--- src/rtl/noc_port_adapter.sv ---
// Clocked core port for the asynchronous tree NoC: packs/unpacks 16-bit parity-protected packets
// and bridges valid/ready FIFOs to 4-phase bundled-data channels through req/ack synchronizers.
module noc_port_adapter #(
    parameter logic [3:0]  ADDRESS     = 4'b0000,
    parameter int unsigned DEPTH       = 4,
    parameter int unsigned SYNC_STAGES = 2
) (
    input  logic        clk,
    input  logic        rst,
    input  logic        tx_valid,
    output logic        tx_ready,
    input  logic [3:0]  tx_dest,
    input  logic [3:0]  tx_data,
    output logic        net_out_req,
    output logic [15:0] net_out_data,
    input  logic        net_out_ack,
    input  logic        net_in_req,
    input  logic [15:0] net_in_data,
    output logic        net_in_ack,
    output logic        rx_valid,
    input  logic        rx_ready,
    output logic [3:0]  rx_data,
    output logic [3:0]  rx_src,
    output logic        rx_err,
    output logic [15:0] sent_num,
    output logic [15:0] received_num,
    output logic [15:0] err_num
);

    localparam int unsigned AW = $clog2(DEPTH);
    localparam logic [AW-1:0] PTR_ONE  = 1;
    localparam logic [AW:0]   CNT_ONE  = 1;
    localparam logic [AW:0]   CNT_FULL = DEPTH[AW:0];

    typedef enum logic [1:0] {StIdle, StSetup, StReqHi, StReqLo} tx_state_e;
    typedef enum logic [0:0] {StRxIdle, StRxAck} rx_state_e;

    // ---------------- synchronizers ----------------
    logic [SYNC_STAGES-1:0] ack_sync_q, req_sync_q;
    logic                   ack_sync, req_sync;

    always_ff @(posedge clk or posedge rst) begin
        if (rst) begin
            ack_sync_q <= '0;
            req_sync_q <= '0;
        end else begin
            ack_sync_q <= {ack_sync_q[SYNC_STAGES-2:0], net_out_ack};
            req_sync_q <= {req_sync_q[SYNC_STAGES-2:0], net_in_req};
        end
    end

    assign ack_sync = ack_sync_q[SYNC_STAGES-1];
    assign req_sync = req_sync_q[SYNC_STAGES-1];

    // ---------------- TX FIFO ----------------
    logic [7:0]    tx_mem [DEPTH];
    logic [AW-1:0] tx_wr_ptr_q, tx_rd_ptr_q;
    logic [AW:0]   tx_count_q;
    logic          tx_full, tx_empty, tx_push, tx_pop;
    logic [7:0]    tx_head;
    logic [12:0]   tx_body;

    assign tx_full  = (tx_count_q == CNT_FULL);
    assign tx_empty = (tx_count_q == '0);
    assign tx_ready = !tx_full || tx_pop;
    // Self-addressed requests are handshaken but never stored.
    assign tx_push  = tx_valid && tx_ready && (tx_dest != ADDRESS);
    assign tx_head  = tx_mem[tx_rd_ptr_q];
    assign tx_body  = {1'b0, ADDRESS, tx_head};

    always_ff @(posedge clk) begin
        if (tx_push) tx_mem[tx_wr_ptr_q] <= {tx_dest, tx_data};
    end

    always_ff @(posedge clk or posedge rst) begin
        if (rst) begin
            tx_wr_ptr_q <= '0;
            tx_rd_ptr_q <= '0;
            tx_count_q  <= '0;
        end else begin
            if (tx_push) tx_wr_ptr_q <= tx_wr_ptr_q + PTR_ONE;
            if (tx_pop)  tx_rd_ptr_q <= tx_rd_ptr_q + PTR_ONE;
            if (tx_push && !tx_pop)      tx_count_q <= tx_count_q + CNT_ONE;
            else if (!tx_push && tx_pop) tx_count_q <= tx_count_q - CNT_ONE;
        end
    end

    // ---------------- TX FSM ----------------
    tx_state_e tx_state_q, tx_state_d;
    logic      sent_inc;
    logic      net_out_req_q;
    logic [15:0] net_out_data_q, sent_num_q;

    always_ff @(posedge clk or posedge rst) begin
        if (rst) tx_state_q <= StIdle;
        else     tx_state_q <= tx_state_d;
    end

    always_comb begin
        tx_state_d = tx_state_q;
        unique case (tx_state_q)
            StIdle:  if (!tx_empty) tx_state_d = StSetup;
            StSetup: tx_state_d = StReqHi;
            StReqHi: if (ack_sync)  tx_state_d = StReqLo;
            StReqLo: if (!ack_sync) tx_state_d = StIdle;
            default: tx_state_d = StIdle;
        endcase
    end

    always_comb begin
        tx_pop   = (tx_state_q == StIdle) && !tx_empty;
        sent_inc = (tx_state_q == StReqHi) && ack_sync;
    end

    // req is a dedicated flop so the asynchronous router never sees decode glitches.
    always_ff @(posedge clk or posedge rst) begin
        if (rst) begin
            net_out_req_q  <= 1'b0;
            net_out_data_q <= '0;
            sent_num_q     <= '0;
        end else begin
            if (tx_pop)                    net_out_data_q <= {2'b00, ^tx_body, tx_body};
            if (tx_state_q == StSetup)     net_out_req_q  <= 1'b1;
            else if (sent_inc)             net_out_req_q  <= 1'b0;
            if (sent_inc)                  sent_num_q     <= sent_num_q + 16'd1;
        end
    end

    assign net_out_req  = net_out_req_q;
    assign net_out_data = net_out_data_q;
    assign sent_num     = sent_num_q;

    // ---------------- RX FIFO ----------------
    logic [8:0]    rx_mem [DEPTH];
    logic [AW-1:0] rx_wr_ptr_q, rx_rd_ptr_q;
    logic [AW:0]   rx_count_q;
    logic          rx_full, rx_push, rx_pop, rx_can_push, parity_err;
    logic [8:0]    rx_head;

    assign rx_full     = (rx_count_q == CNT_FULL);
    assign rx_valid    = (rx_count_q != '0);
    assign rx_pop      = rx_valid && rx_ready;
    assign rx_can_push = !rx_full || rx_pop;
    assign parity_err  = net_in_data[13] ^ (^net_in_data[12:0]);
    assign rx_head     = rx_mem[rx_rd_ptr_q];
    assign rx_err      = rx_valid && rx_head[8];
    assign rx_src      = rx_valid ? rx_head[7:4] : 4'h0;
    assign rx_data     = rx_valid ? rx_head[3:0] : 4'h0;

    always_ff @(posedge clk) begin
        if (rx_push) rx_mem[rx_wr_ptr_q] <= {parity_err, net_in_data[11:8], net_in_data[3:0]};
    end

    always_ff @(posedge clk or posedge rst) begin
        if (rst) begin
            rx_wr_ptr_q <= '0;
            rx_rd_ptr_q <= '0;
            rx_count_q  <= '0;
        end else begin
            if (rx_push) rx_wr_ptr_q <= rx_wr_ptr_q + PTR_ONE;
            if (rx_pop)  rx_rd_ptr_q <= rx_rd_ptr_q + PTR_ONE;
            if (rx_push && !rx_pop)      rx_count_q <= rx_count_q + CNT_ONE;
            else if (!rx_push && rx_pop) rx_count_q <= rx_count_q - CNT_ONE;
        end
    end

    // ---------------- RX FSM ----------------
    rx_state_e rx_state_q, rx_state_d;
    logic      ack_clr;
    logic      net_in_ack_q;
    logic [15:0] received_num_q, err_num_q;

    always_ff @(posedge clk or posedge rst) begin
        if (rst) rx_state_q <= StRxIdle;
        else     rx_state_q <= rx_state_d;
    end

    always_comb begin
        rx_state_d = rx_state_q;
        unique case (rx_state_q)
            StRxIdle: if (req_sync && rx_can_push) rx_state_d = StRxAck;
            StRxAck:  if (!req_sync)               rx_state_d = StRxIdle;
            default:  rx_state_d = StRxIdle;
        endcase
    end

    // Holding ack low while the FIFO is full is the backpressure into the router.
    always_comb begin
        rx_push = (rx_state_q == StRxIdle) && req_sync && rx_can_push;
        ack_clr = (rx_state_q == StRxAck) && !req_sync;
    end

    always_ff @(posedge clk or posedge rst) begin
        if (rst) begin
            net_in_ack_q   <= 1'b0;
            received_num_q <= '0;
            err_num_q      <= '0;
        end else begin
            if (rx_push)      net_in_ack_q <= 1'b1;
            else if (ack_clr) net_in_ack_q <= 1'b0;
            if (rx_push)               received_num_q <= received_num_q + 16'd1;
            if (rx_push && parity_err) err_num_q      <= err_num_q + 16'd1;
        end
    end

    assign net_in_ack   = net_in_ack_q;
    assign received_num = received_num_q;
    assign err_num      = err_num_q;

endmodule

--- config.mk ---
export PLATFORM = asap7
export DESIGN_NAME = noc_port_adapter
export DESIGN_NICKNAME = d
export VERILOG_FILES = /design/src/rtl/noc_port_adapter.sv
export SDC_FILE = /design/constraint.sdc
export NUM_CORES = 1
export LEC_CHECK = 0
export ABC_CLOCK_PERIOD_IN_PS = 350
export BUFFER_PORTS_ARGS = -buffer_cell BUFx2_ASAP7_75t_R
export CAP_MARGIN = 10
export CORE_AREA = 0.8 0.8 19 14.7
export CORNER = BC
export CTS_BUF_LIST = BUFx8_ASAP7_75t_R
export DETAILED_ROUTE_END_ITERATION = 10
export DIE_AREA = 0 0 19.8 15.5
export PLACE_DENSITY = 0.63
export SLEW_MARGIN = 20
export SYNTH_ARGS = -nofsm -noshare
export SYNTH_HDL_FRONTEND = slang
export SYNTH_SLANG_ARGS = --single-unit
export TNS_END_PERCENT = 30
--- constraint.sdc ---
# times in ps, capacitances in fF
create_clock -name clk -period 350 [get_ports clk]
set_input_delay 105 -clock clk [delete_from_list [all_inputs] [get_ports clk]]
set_output_delay 105 -clock clk [all_outputs]
set_load 0.5 [all_outputs]
; After elaboration in Yosys (flattened, before gate mapping)
; Memories as Yosys holds them, arrays and structs flattened.
; Cells that the tools add are included.
[op_classes]
muxes = 21
n_addsub = 11
reduce_logical = 36
bitwise = 2
n_eq_ne = 8
[ops]
columns = cell, count
row1 = $add A16 B1 Y16 const B, 3
row2 = $reduce_xor A13 Y1, 2
row3 = $logic_and A1 B1 Y1, 15
row4 = $mux W3, 4
row5 = $mux W1, 10
row6 = $add A2 B1 Y2 const B, 4
row7 = $logic_not A1 Y1, 8
row8 = $mux W4, 2
row9 = $pmux W2 S4, 1
row10 = $reduce_bool A2 Y1, 4
row11 = $add A3 B1 Y3 const B, 2
row12 = $eq A3 B3 Y1 const B, 2
row13 = $mux W2, 3
row14 = $ne A2 B2 Y1 const B, 3
row15 = $sub A3 B1 Y3 const B, 2
row16 = $eq A2 B2 Y1 const B, 2
row17 = $reduce_bool A4 Y1, 1
row18 = $logic_not A3 Y1, 1
row19 = $reduce_and A3 Y1, 1
row20 = $reduce_bool A3 Y1, 1
row21 = $eq A2 B1 Y1 const B, 1
row22 = $logic_not A2 Y1, 1
row23 = $logic_or A1 B1 Y1, 2
row24 = $pmux W1 S2, 1
row25 = other kinds (2), 2
[word_totals]
elab_cells = 96
mem_count = 2
register_bits = 80
mem_bits_rw = 68
out_inout_bits = 77
in_bits = 30
[memory_table]
columns = memory, depth, width, read_ports, rd_clocked_by_memory_dff, write_ports, line_no
row1 = rx_mem, 4, 9, 1, 0, 1, 134  ; logic [8:0] rx_mem [DEPTH];
row2 = tx_mem, 4, 8, 1, 0, 1, 56  ; logic [7:0] tx_mem [DEPTH];

; Longest topological paths before layout
; Gate-level depths: netlist of run 1.
[logic_depth]
ltp_word = 10
mapped_depth = 9
depth_no_buf = 8

; Least setup slack after synthesis of run 1
; No wires, ideal clock.
[synth_path]
path_type = input port to flip-flop
start = in rx_ready
end = reg received_num_q[15] (netlist: received_num[15])
path_buffers = 1
slack_ps = 54.6
stages = 7
arrival_ps = 280.3
required_ps = 334.8
setup_time_ps = 15.2
cell_sequence = BUFx4f -> INVx4 -> AND3x2 -> OR5x1 -> OR5x1 -> OR5x1 -> XNOR2x1
[synth_between]
elab_chain_cells = 3
[synth_lines]
columns = item, line_no
row1 = start: declaration, 21  ; input logic rx_ready,
row2 = $logic_and A1 B1 Y1, 142  ; assign rx_pop = rx_valid && rx_ready;
row3 = $logic_or A1 B1 Y1, 143  ; assign rx_can_push = !rx_full || rx_pop;
row4 = $logic_and A1 B1 Y1, 189  ; rx_push = (rx_state_q == StRxIdle) && req_sync && rx_can_push;
row5 = end signal: assignment, 201  ; if (rx_push) received_num_q <= received_num_q + 16'd1;
row6 = end: declaration, 171  ; logic [15:0] received_num_q, err_num_q;
; No other way between the ends.
; A chain may end at the register's enable or synchronous reset.

; Worst setup path after layout of run 1
[layout_path]
start = reg rx_rd_ptr_q[0]
end = out rx_err
[layout_between]
elab_chain_cells = 2
[layout_lines]
columns = item, line_no
row1 = start: declaration, 135  ; logic [AW-1:0] rx_wr_ptr_q, rx_rd_ptr_q;
row2 = start signal: assignment, 161  ; if (rx_pop) rx_rd_ptr_q <= rx_rd_ptr_q + PTR_ONE;
row3 = $mem_v2 Z4 W9, n/a
row4 = $logic_and A1 B1 Y1, 146  ; assign rx_err = rx_valid && rx_head[8];
row5 = end: declaration, 24  ; output logic rx_err,
; No other way between the ends.

==> metrics.txt, run 1 <==
via count=6859; area grow syn2layout=14.2%; Period minus WS final=332 ps; MaxCap Viol Count=0; CP max stage cell=DFFASRHQNx1; CP required=245 ps; Clock Skew=3.21 ps; final hold vios=0; # hold bufs at CTS=0; die span in x=19.8 microns; crit path kind=reg2out; GPL Wtd Cong=0.551; register bit count reported by yosys=148; I/O Pins=107; Crit Path Max Fanout=35; largest cells by area after synthesis=DFFASRHQNx1 (27%), DFFHQNx1 (18%), XNOR2x2 (8.3%), OA21x2 (6.2%), NAND2x1 (5.9%); worst skew pair latency=49 ps; CTS resizes=0; Lkg Pwr=67.9 nW; die area=307 sq um; YS warnings=1; Slew HR=61.7%; CP Capture Type=output pin; DRT antenna net count=0; Area after DPL=122 sq um; postcts setup bufs=0; commonest non-fill, non-tap cell in the layout=INVx1; compound-cell area share of the yosys netlist=20.8%; outcome=finished, final reports clean; fraction of the mapped netlist area in simple logic gates=17.5%; # setup viols final=0; Arrival @ worst endpoint=227 ps; fin area=126 sq um; CP Cell Sequence=BUFx3 -> INVx1 -> NAND2x1 -> OA211x2 -> OA21x2 -> BUFx2; sequential element share of the synthesized area=45.4%; TritonCTS Buffers=17; IO buf count=97; post-synthesis xor/xnor area fraction=8.89%; Core Region=250 sq um; largest net degree at the start of global routing=81; number of diodes=0; crit start category=register; # rows=51; top-area cell type share of the netlist area=27.5%; RSZ-0062 raised after global routing=false; Initial Util=44.2%; DIE HEIGHT=15.5 microns; post-synthesis cell count=753; Distinct cells, synth=35; WL per Instance=1.76 microns; worst-case clock buffer depth=2; commonest cells after routing, fill and taps aside=INVx1 (105), BUFx2 (97), DFFASRHQNx1 (80), TIEHIx1 (80), NAND2x1 (75); Hold Path Class=reg2reg; worst slew pin tran=123 ps; final WL=1830 microns; post-synthesis cell type with the largest combined area=DFFASRHQNx1; R2R setup slack=76 ps; sum of negative setup slack=0 ps; clock-pin slew on the worst setup and hold paths=12 ps; DRT iter0 DRCs=165; vias per cell=6.62; root buf cell=BUFx8; Syn Std Cell Area=110 sq um; delay of the slowest critical-path stage=39 ps; first-pass GRT wire length=2950 microns; nets=952; Initial DRT Pass Iterations=3; GRT Overall Usage=7.41%; vias in the first global route=6267; average size of a mapped cell=0.147 sq um; CTS H-Tree Depth=4; drt drc=0; Worst IR Drop VDD=5.80 mV; clock tree sinks=148; share of post-route cells with drive strength above 1=37.9%; fraction of the cycle the final worst path needs=94.8%; CTS tree=done; Max Freq=3020 MHz; main combinational cell family by area after synthesis=compound AO/OA/AOI/OAI gates; pwr dens=26000 mW/mm^2; Pins Over Slew Limit=0; post-DP HPWL=1300 microns; Layout fillers=1363; adder-cell share of the synthesized area=0.185%; Congestion Overflow GR=0
[critical path: cells and delay by family (launching register included)]
family / cells / cell delay (ps)
AOI/OAI and AO/OA: 2 / 43
and+or+nand+nor: 1 / 8
buffers and inverters: 3 / 79
DFF: 1 / 39
[per-layer routing]
metal	part of all wire, %	track usage, %	routed length, microns
M7	0	0	0
M6	0	0	0
M5	3.6	2.54	66
M4	5.8	2.44	106
M3	47	13.9	850
M2	44	17.7	802
[cells by family (layout without fill, tap and decap cells)]
kind of cell    count (synthesis)  in the layout
fa+ha+maj                       1              1
other cells                     2             87
xor+xnor                       61             61
simple gates                  212            212
compound gates                182            182
flops                         148            148
buf+inv                       147            243
[cell usage after synthesis (all sizes together)]
library cell,n
AO221,1
OAI21,6
XNOR2,59
NOR2,32
OA21,67
OR5,10
AOI211,15
OR3,27
AO211,22
OR2,7
AO21,30
TIELO,1
NAND2,75
FA,1
DFFASRHQN,80
BUF,44
AND3,12
DFFHQN,68
AND5,1
OA211,30
OR4,13
TIEHI,1
AND4,4
INV,103
AND2,29
NAND3,2
AOI21,10
OA31,1
XOR2,2
[registers in the layout, indices dropped and copies added, names as in the netlist, 3 cells and up]
name and flops:
net_out_data 9, rx_count_q 3, received_num 16, sent_num 16, rx_mem 36, tx_mem 32, err_num 16, tx_count_q 3
[final cells by class]
type	count	area [sq um]	area share, %
multi-input cells	456	52.3	41.5
flip-flops and latches	148	50.2	39.8
repair buffers	108	8.15	6.47
inverters	103	4.56	3.62
tie cells	87	3.81	3.02
clock buffers	18	3.15	2.50
well taps	102	2.97	2.36
clock inverters	14	0.948	0.752
[path summary, 6_finish.rpt]
check,from,endpoint,depth (start not counted)
setup / recovery,rx_rd_ptr_q[0],rx_err,6
setup reg to reg,tx_rd_ptr_q[1],net_out_data[13],7
hold reg to reg,ack_sync_q[0],ack_sync_q[1],1
hold / removal,ack_sync_q[0],ack_sync_q[1],1
min in group asynchronous,rst,sent_num[14],3
max in group asynchronous,rst,rx_count_q[0],3
[power by group]
| group | switching (mW) | internal [mW] | total, mW |
|---|---|---|---|
| clock network | 0.245 | 0.249 | 0.494 |
| registers | 0.238 | 1.05 | 1.29 |
| logic | 0.660 | 0.843 | 1.50 |
[per-stage QoR]
step	hold slack, ps	std cells	worst slack [ps]	utilization [%]	total power, mW
final	31.3	1036	18.4	50.4	3.28
after global routing	33.3	1036	8.17	50.4	3.41
after CTS	31.4	1036	19.2	50.4	3.30
after detailed placement	31.3	1004	41.9	48.8	2.81
after global placement	30.9	1004	41.9	48.8	2.80
after floorplan	30.8	838	54.6	-	2.59
Power figures use the tool's default switching activity.
==> run 2, diff against run 1 <==
- MAX_ROUTING_LAYER: not set -> M5
==> metrics.txt, run 2 (same netlist as run 1, synthesis figures left out) <==
TritonCTS Buffers=17; IO buf count=97; Crit Path Max Fanout=35; WL per Instance=1.75 microns; hold_sp=ack_sync_q[0]; DRT M2 WL=818 microns; crit start category=register; post-layout util=50.6%; postcts setup bufs=0; # setup viols final=0; outcome=finished, final reports clean; commonest cells after routing, fill and taps aside=INVx1 (104), BUFx2 (97), DFFASRHQNx1 (80), TIEHIx1 (80), NAND2x1 (75); root buf cell=BUFx8; I/O Pins=107; clock tree sinks=148; number of diodes=0; die area=307 sq um; worst slew pin tran=124 ps; Clock Skew=3.50 ps; vias per cell=6.57; first-pass GRT wire length=3010 microns; Hold Path Class=reg2reg; post-DP HPWL=1300 microns; Slew HR=61.4%; worst skew pair latency=50 ps; final hold vios=0; via count=6812; Congestion Overflow GR=0; largest net degree at the start of global routing=37; Lkg Pwr=68.2 nW; vias in the first global route=6366; crit path from=rx_rd_ptr_q[0]; DIE HEIGHT=15.5 microns; Initial DRT Pass Iterations=3; DRT iter0 DRCs=176; max reg flops=36; pwr dens=26100 mW/mm^2; Core Region=250 sq um; MaxCap Viol Count=0; area grow syn2layout=14.5%; # hold bufs at CTS=0; reg2reg start=tx_rd_ptr_q[1]; Pins Over Slew Limit=0; clock-pin slew on the worst setup and hold paths=12 ps; Max Freq=3030 MHz; Largest Register=rx_mem; crit path kind=reg2out; final WL=1820 microns; # rows=51; Worst IR Drop VDD=5.14 mV; fraction of the cycle the final worst path needs=94.2%; sum of negative setup slack=0 ps; share of post-route cells with drive strength above 1=38.1%; CTS tree=done; worst-case clock buffer depth=2; nets=953; GRT Overall Usage=9.78%; die span in x=19.8 microns; CTS resizes=0; RSZ-0062 raised after global routing=false; Initial Util=44.2%; CP Capture Type=output pin; DRT antenna net count=0; GPL Wtd Cong=0.566; M3 WL post-DR=835 microns; Layout fillers=1306; drt drc=0; CP required=245 ps; CTS H-Tree Depth=4; routed length on M4=96 microns; Period minus WS final=330 ps; Arrival @ worst endpoint=225 ps; commonest non-fill, non-tap cell in the layout=INVx1; biggest regs=rx_mem (36), tx_mem (32)
==> run 2: changes by cell type in the layout (fill, tap and decap cells not counted) <==
cell,delta
BUFx3,+1
BUFx8,+1
INVx1,-1
INVx3,-4
INVx4,+2
INVx5,+2
==> run 2: through the flow <==
stage | cell area [sq um] | setup slack (ps) | power, mW | std cells | hold WS (ps)
2_1_floorplan | 114 | 54.6 | 2.59 | 838 | 30.8
3_3_place_gp | 122 | 41.8 | 2.80 | 1005 | 31.2
3_5_place_dp | 122 | 42.5 | 2.81 | 1005 | 31.8
4_1_cts | 126 | 19.3 | 3.33 | 1037 | 31.8
5_1_grt | 126 | 11.5 | 3.43 | 1037 | 33.0
6_report | 126 | 20.4 | 3.30 | 1037 | 31.2
==> run 2: final cells by class <==
| type | count | area, sq um | area share, % |
|---|---|---|---|
| well taps | 102 | 2.97 | 2.35 |
| clock buffers | 19 | 3.32 | 2.63 |
| repair buffers | 109 | 8.24 | 6.52 |
| inverters | 103 | 4.56 | 3.61 |
| multi-input cells | 456 | 52.3 | 41.4 |
| clock inverters | 13 | 0.991 | 0.785 |
| tie cells | 87 | 3.81 | 3.01 |
| flip-flops and latches | 148 | 50.2 | 39.7 |
==> run 2: path summary, 6_finish.rpt <==
check | to | slack [ps] | depth (start not counted)
setup / recovery | rx_err | 20 | 6
hold / removal | ack_sync_q[1] | 31 | 1
setup reg to reg | net_out_data[13] | 74 | 7
hold reg to reg | ack_sync_q[1] | 31 | 1
max in group asynchronous | rx_count_q[1] | 200 | 3
min in group asynchronous | sent_num[8] | 79 | 2
==> run 2: power by group <==
part | internal, mW | switching [mW] | leakage (nW)
Combinational | 0.843 | 0.660 | 45.2
Sequential | 1.05 | 0.237 | 19.4
Clock | 0.263 | 0.252 | 3.58
Total | 2.15 | 1.15 | 68.2
==> run 2: worst max-delay path, stage by stage, from the launching register on <==
cell and delay [ps]:
DFFASRHQNx1 39, BUFx3 36, INVx1 31, NAND2x1 8, OA211x2 25, OA21x2 18
BUFx2 13
==> run 2: layer usage <==
layer	vias to the layer above	share of wire, %	global-route usage, %
M7	-	0	-
M6	0	0	-
M5	0	3.6	2.41
M4	88	5.3	2.33
M3	222	46	14.0
M2	3775	45	18.2
M1	2727	-	-
==> run 3, diff against run 2 <==
--- a/config.mk
+++ b/config.mk
@@ -20,3 +20,3 @@
 export SYNTH_HDL_FRONTEND = slang
 export SYNTH_SLANG_ARGS = --single-unit
-export TNS_END_PERCENT = 30
+export TNS_END_PERCENT = 50
==> constraint.sdc (replaced) <==
# times in ps, capacitances in fF
create_clock -name clk -period 350 [get_ports clk]
set_input_delay 35 -clock clk [delete_from_list [all_inputs] [get_ports clk]]
set_output_delay 35 -clock clk [all_outputs]
set_load 0.5 [all_outputs]
==> metrics.txt, run 3 (same netlist as run 1, synthesis figures left out) <==
Initial DRT Pass Iterations=4; worst skew pair latency=49 ps; CTS tree=done; delay of the slowest critical-path stage=86 ps; CP max stage cell=DFFASRHQNx1; commonest cells after routing, fill and taps aside=INVx1 (103), BUFx2 (101), DFFASRHQNx1 (80), TIEHIx1 (80), NAND2x1 (75); # setup viols final=0; Area after DPL=122 sq um; share of post-route cells with drive strength above 1=38.0%; via count=6788; Crit path max-delay family=flip-flops; crit start category=register; first-pass GRT wire length=2910 microns; CP Cell Sequence=BUFx3 -> NAND2x1 -> OA211x2 -> OA21x2 -> BUFx2; fin area=126 sq um; DRT antenna net count=0; largest net degree at the start of global routing=50; die span in x=19.8 microns; Lkg Pwr=67.5 nW; die area=307 sq um; final WL=1790 microns; postcts setup bufs=0; Pins Over Slew Limit=0; Largest Register=rx_mem; R2R setup slack=80 ps; Hold Path Class=in2reg; crit path kind=reg2out; MaxCap Viol Count=0; CP Capture Type=output pin; sum of negative setup slack=0 ps; DIE HEIGHT=15.5 microns; Crit Path Max Fanout=18; drt drc=0; clock tree sinks=148; commonest non-fill, non-tap cell in the layout=INVx1; worst-case clock buffer depth=2; vias in the first global route=6175; DRT iter0 DRCs=141; Arrival @ worst endpoint=249 ps; nets=951; biggest regs=rx_mem (36), tx_mem (32); Core Region=250 sq um; RSZ-0062 raised after global routing=false; fraction of the cycle the final worst path needs=81.1%; hold_sp=tx_data[0]; worst slew pin tran=121 ps; root buf cell=BUFx8; crit path buf inv count=2; IO buf count=97; GRT Overall Usage=9.44%; CTS H-Tree Depth=4; WL per Instance=1.73 microns; number of diodes=0; Slew HR=62.3%; pwr dens=26100 mW/mm^2; vias per cell=6.56; crit path from=rx_rd_ptr_q[0]; reg2reg start=tx_rd_ptr_q[1]; I/O Pins=107; TritonCTS Buffers=17; outcome=finished, final reports clean; Period minus WS final=284 ps; GPL Wtd Cong=0.587; Max Freq=3520 MHz; CP required=315 ps; Congestion Overflow GR=0; Initial Util=44.2%; clock-pin slew on the worst setup and hold paths=13 ps; area grow syn2layout=14.2%; Clock Skew=3.38 ps; post-DP HPWL=1290 microns; final hold vios=0; max reg flops=36; # rows=51; Worst IR Drop VDD=5.48 mV
==> run 3: changes by cell type in the layout (fill, tap and decap cells not counted) <==
cell	delta
INVx1	-1
BUFx3	-6
BUFx2	+4
BUFx8	-1
INVx2	+2
==> run 3: metrics by stage <==
| stage | cells | setup WS (ps) | hold WS (ps) | power, mW | utilization, % |
|---|---|---|---|---|---|
| after floorplan | 838 | 106 | 25.0 | 2.59 | - |
| after global placement | 999 | 83.8 | 31.0 | 2.80 | 48.6 |
| after detailed placement | 999 | 81.2 | 31.5 | 2.81 | 48.6 |
| after CTS | 1035 | 65.9 | 1.11 | 3.31 | 50.4 |
| after global routing | 1035 | 58.0 | 1.74 | 3.41 | 50.4 |
| final | 1035 | 66.2 | 3.77 | 3.29 | 50.4 |
==> run 3: where the power goes <==
| part | leakage [nW] | switching [mW] | total, mW | internal (mW) |
|---|---|---|---|---|
| Clock | 3.47 | 0.256 | 0.507 | 0.252 |
| Sequential | 19.4 | 0.250 | 1.30 | 1.05 |
| Combinational | 44.7 | 0.644 | 1.49 | 0.841 |
| Total | 67.5 | 1.15 | 3.29 | 2.14 |
==> run 3: final timing paths <==
path,endpoint,cells past startpoint
setup / recovery,rx_data[0],5
hold / removal,tx_mem[0][0],2
setup reg to reg,net_out_data[13],7
hold reg to reg,ack_sync_q[1],1
max in group asynchronous,req_sync_q[0],3
min in group asynchronous,sent_num[8],2
==> run 3: layout make-up <==
| class | instances | area (sq um) |
|---|---|---|
| inverter | 103 | 4.56 |
| clock inverter | 14 | 1.06 |
| multi-input combinational | 456 | 52.3 |
| fill | 1358 | 124 |
| timing repair buffer | 107 | 8.00 |
| tie | 87 | 3.81 |
| tap | 102 | 2.97 |
| sequential | 148 | 50.2 |
| clock buffer | 18 | 3.15 |
==> run 3: metal layers <==
| layer | track usage, % | vias up | wire, microns |
|---|---|---|---|
| M2 | 17.3 | 3759 | 792 |
| M7 | - | - | 0 |
| M4 | 2.32 | 87 | 84 |
| M1 | - | 2723 | - |
| M5 | 2.63 | 0 | 76 |
| M3 | 13.5 | 219 | 836 |
| M6 | - | 0 | 0 |
==> run 3: timing repair <==
item / in CTS / in global routing
hold endpoints to repair: 2 / 0
endpoints found under the setup margin: 0 / 0
resized for setup: 0 / 0
hold buffers: 4 / 0
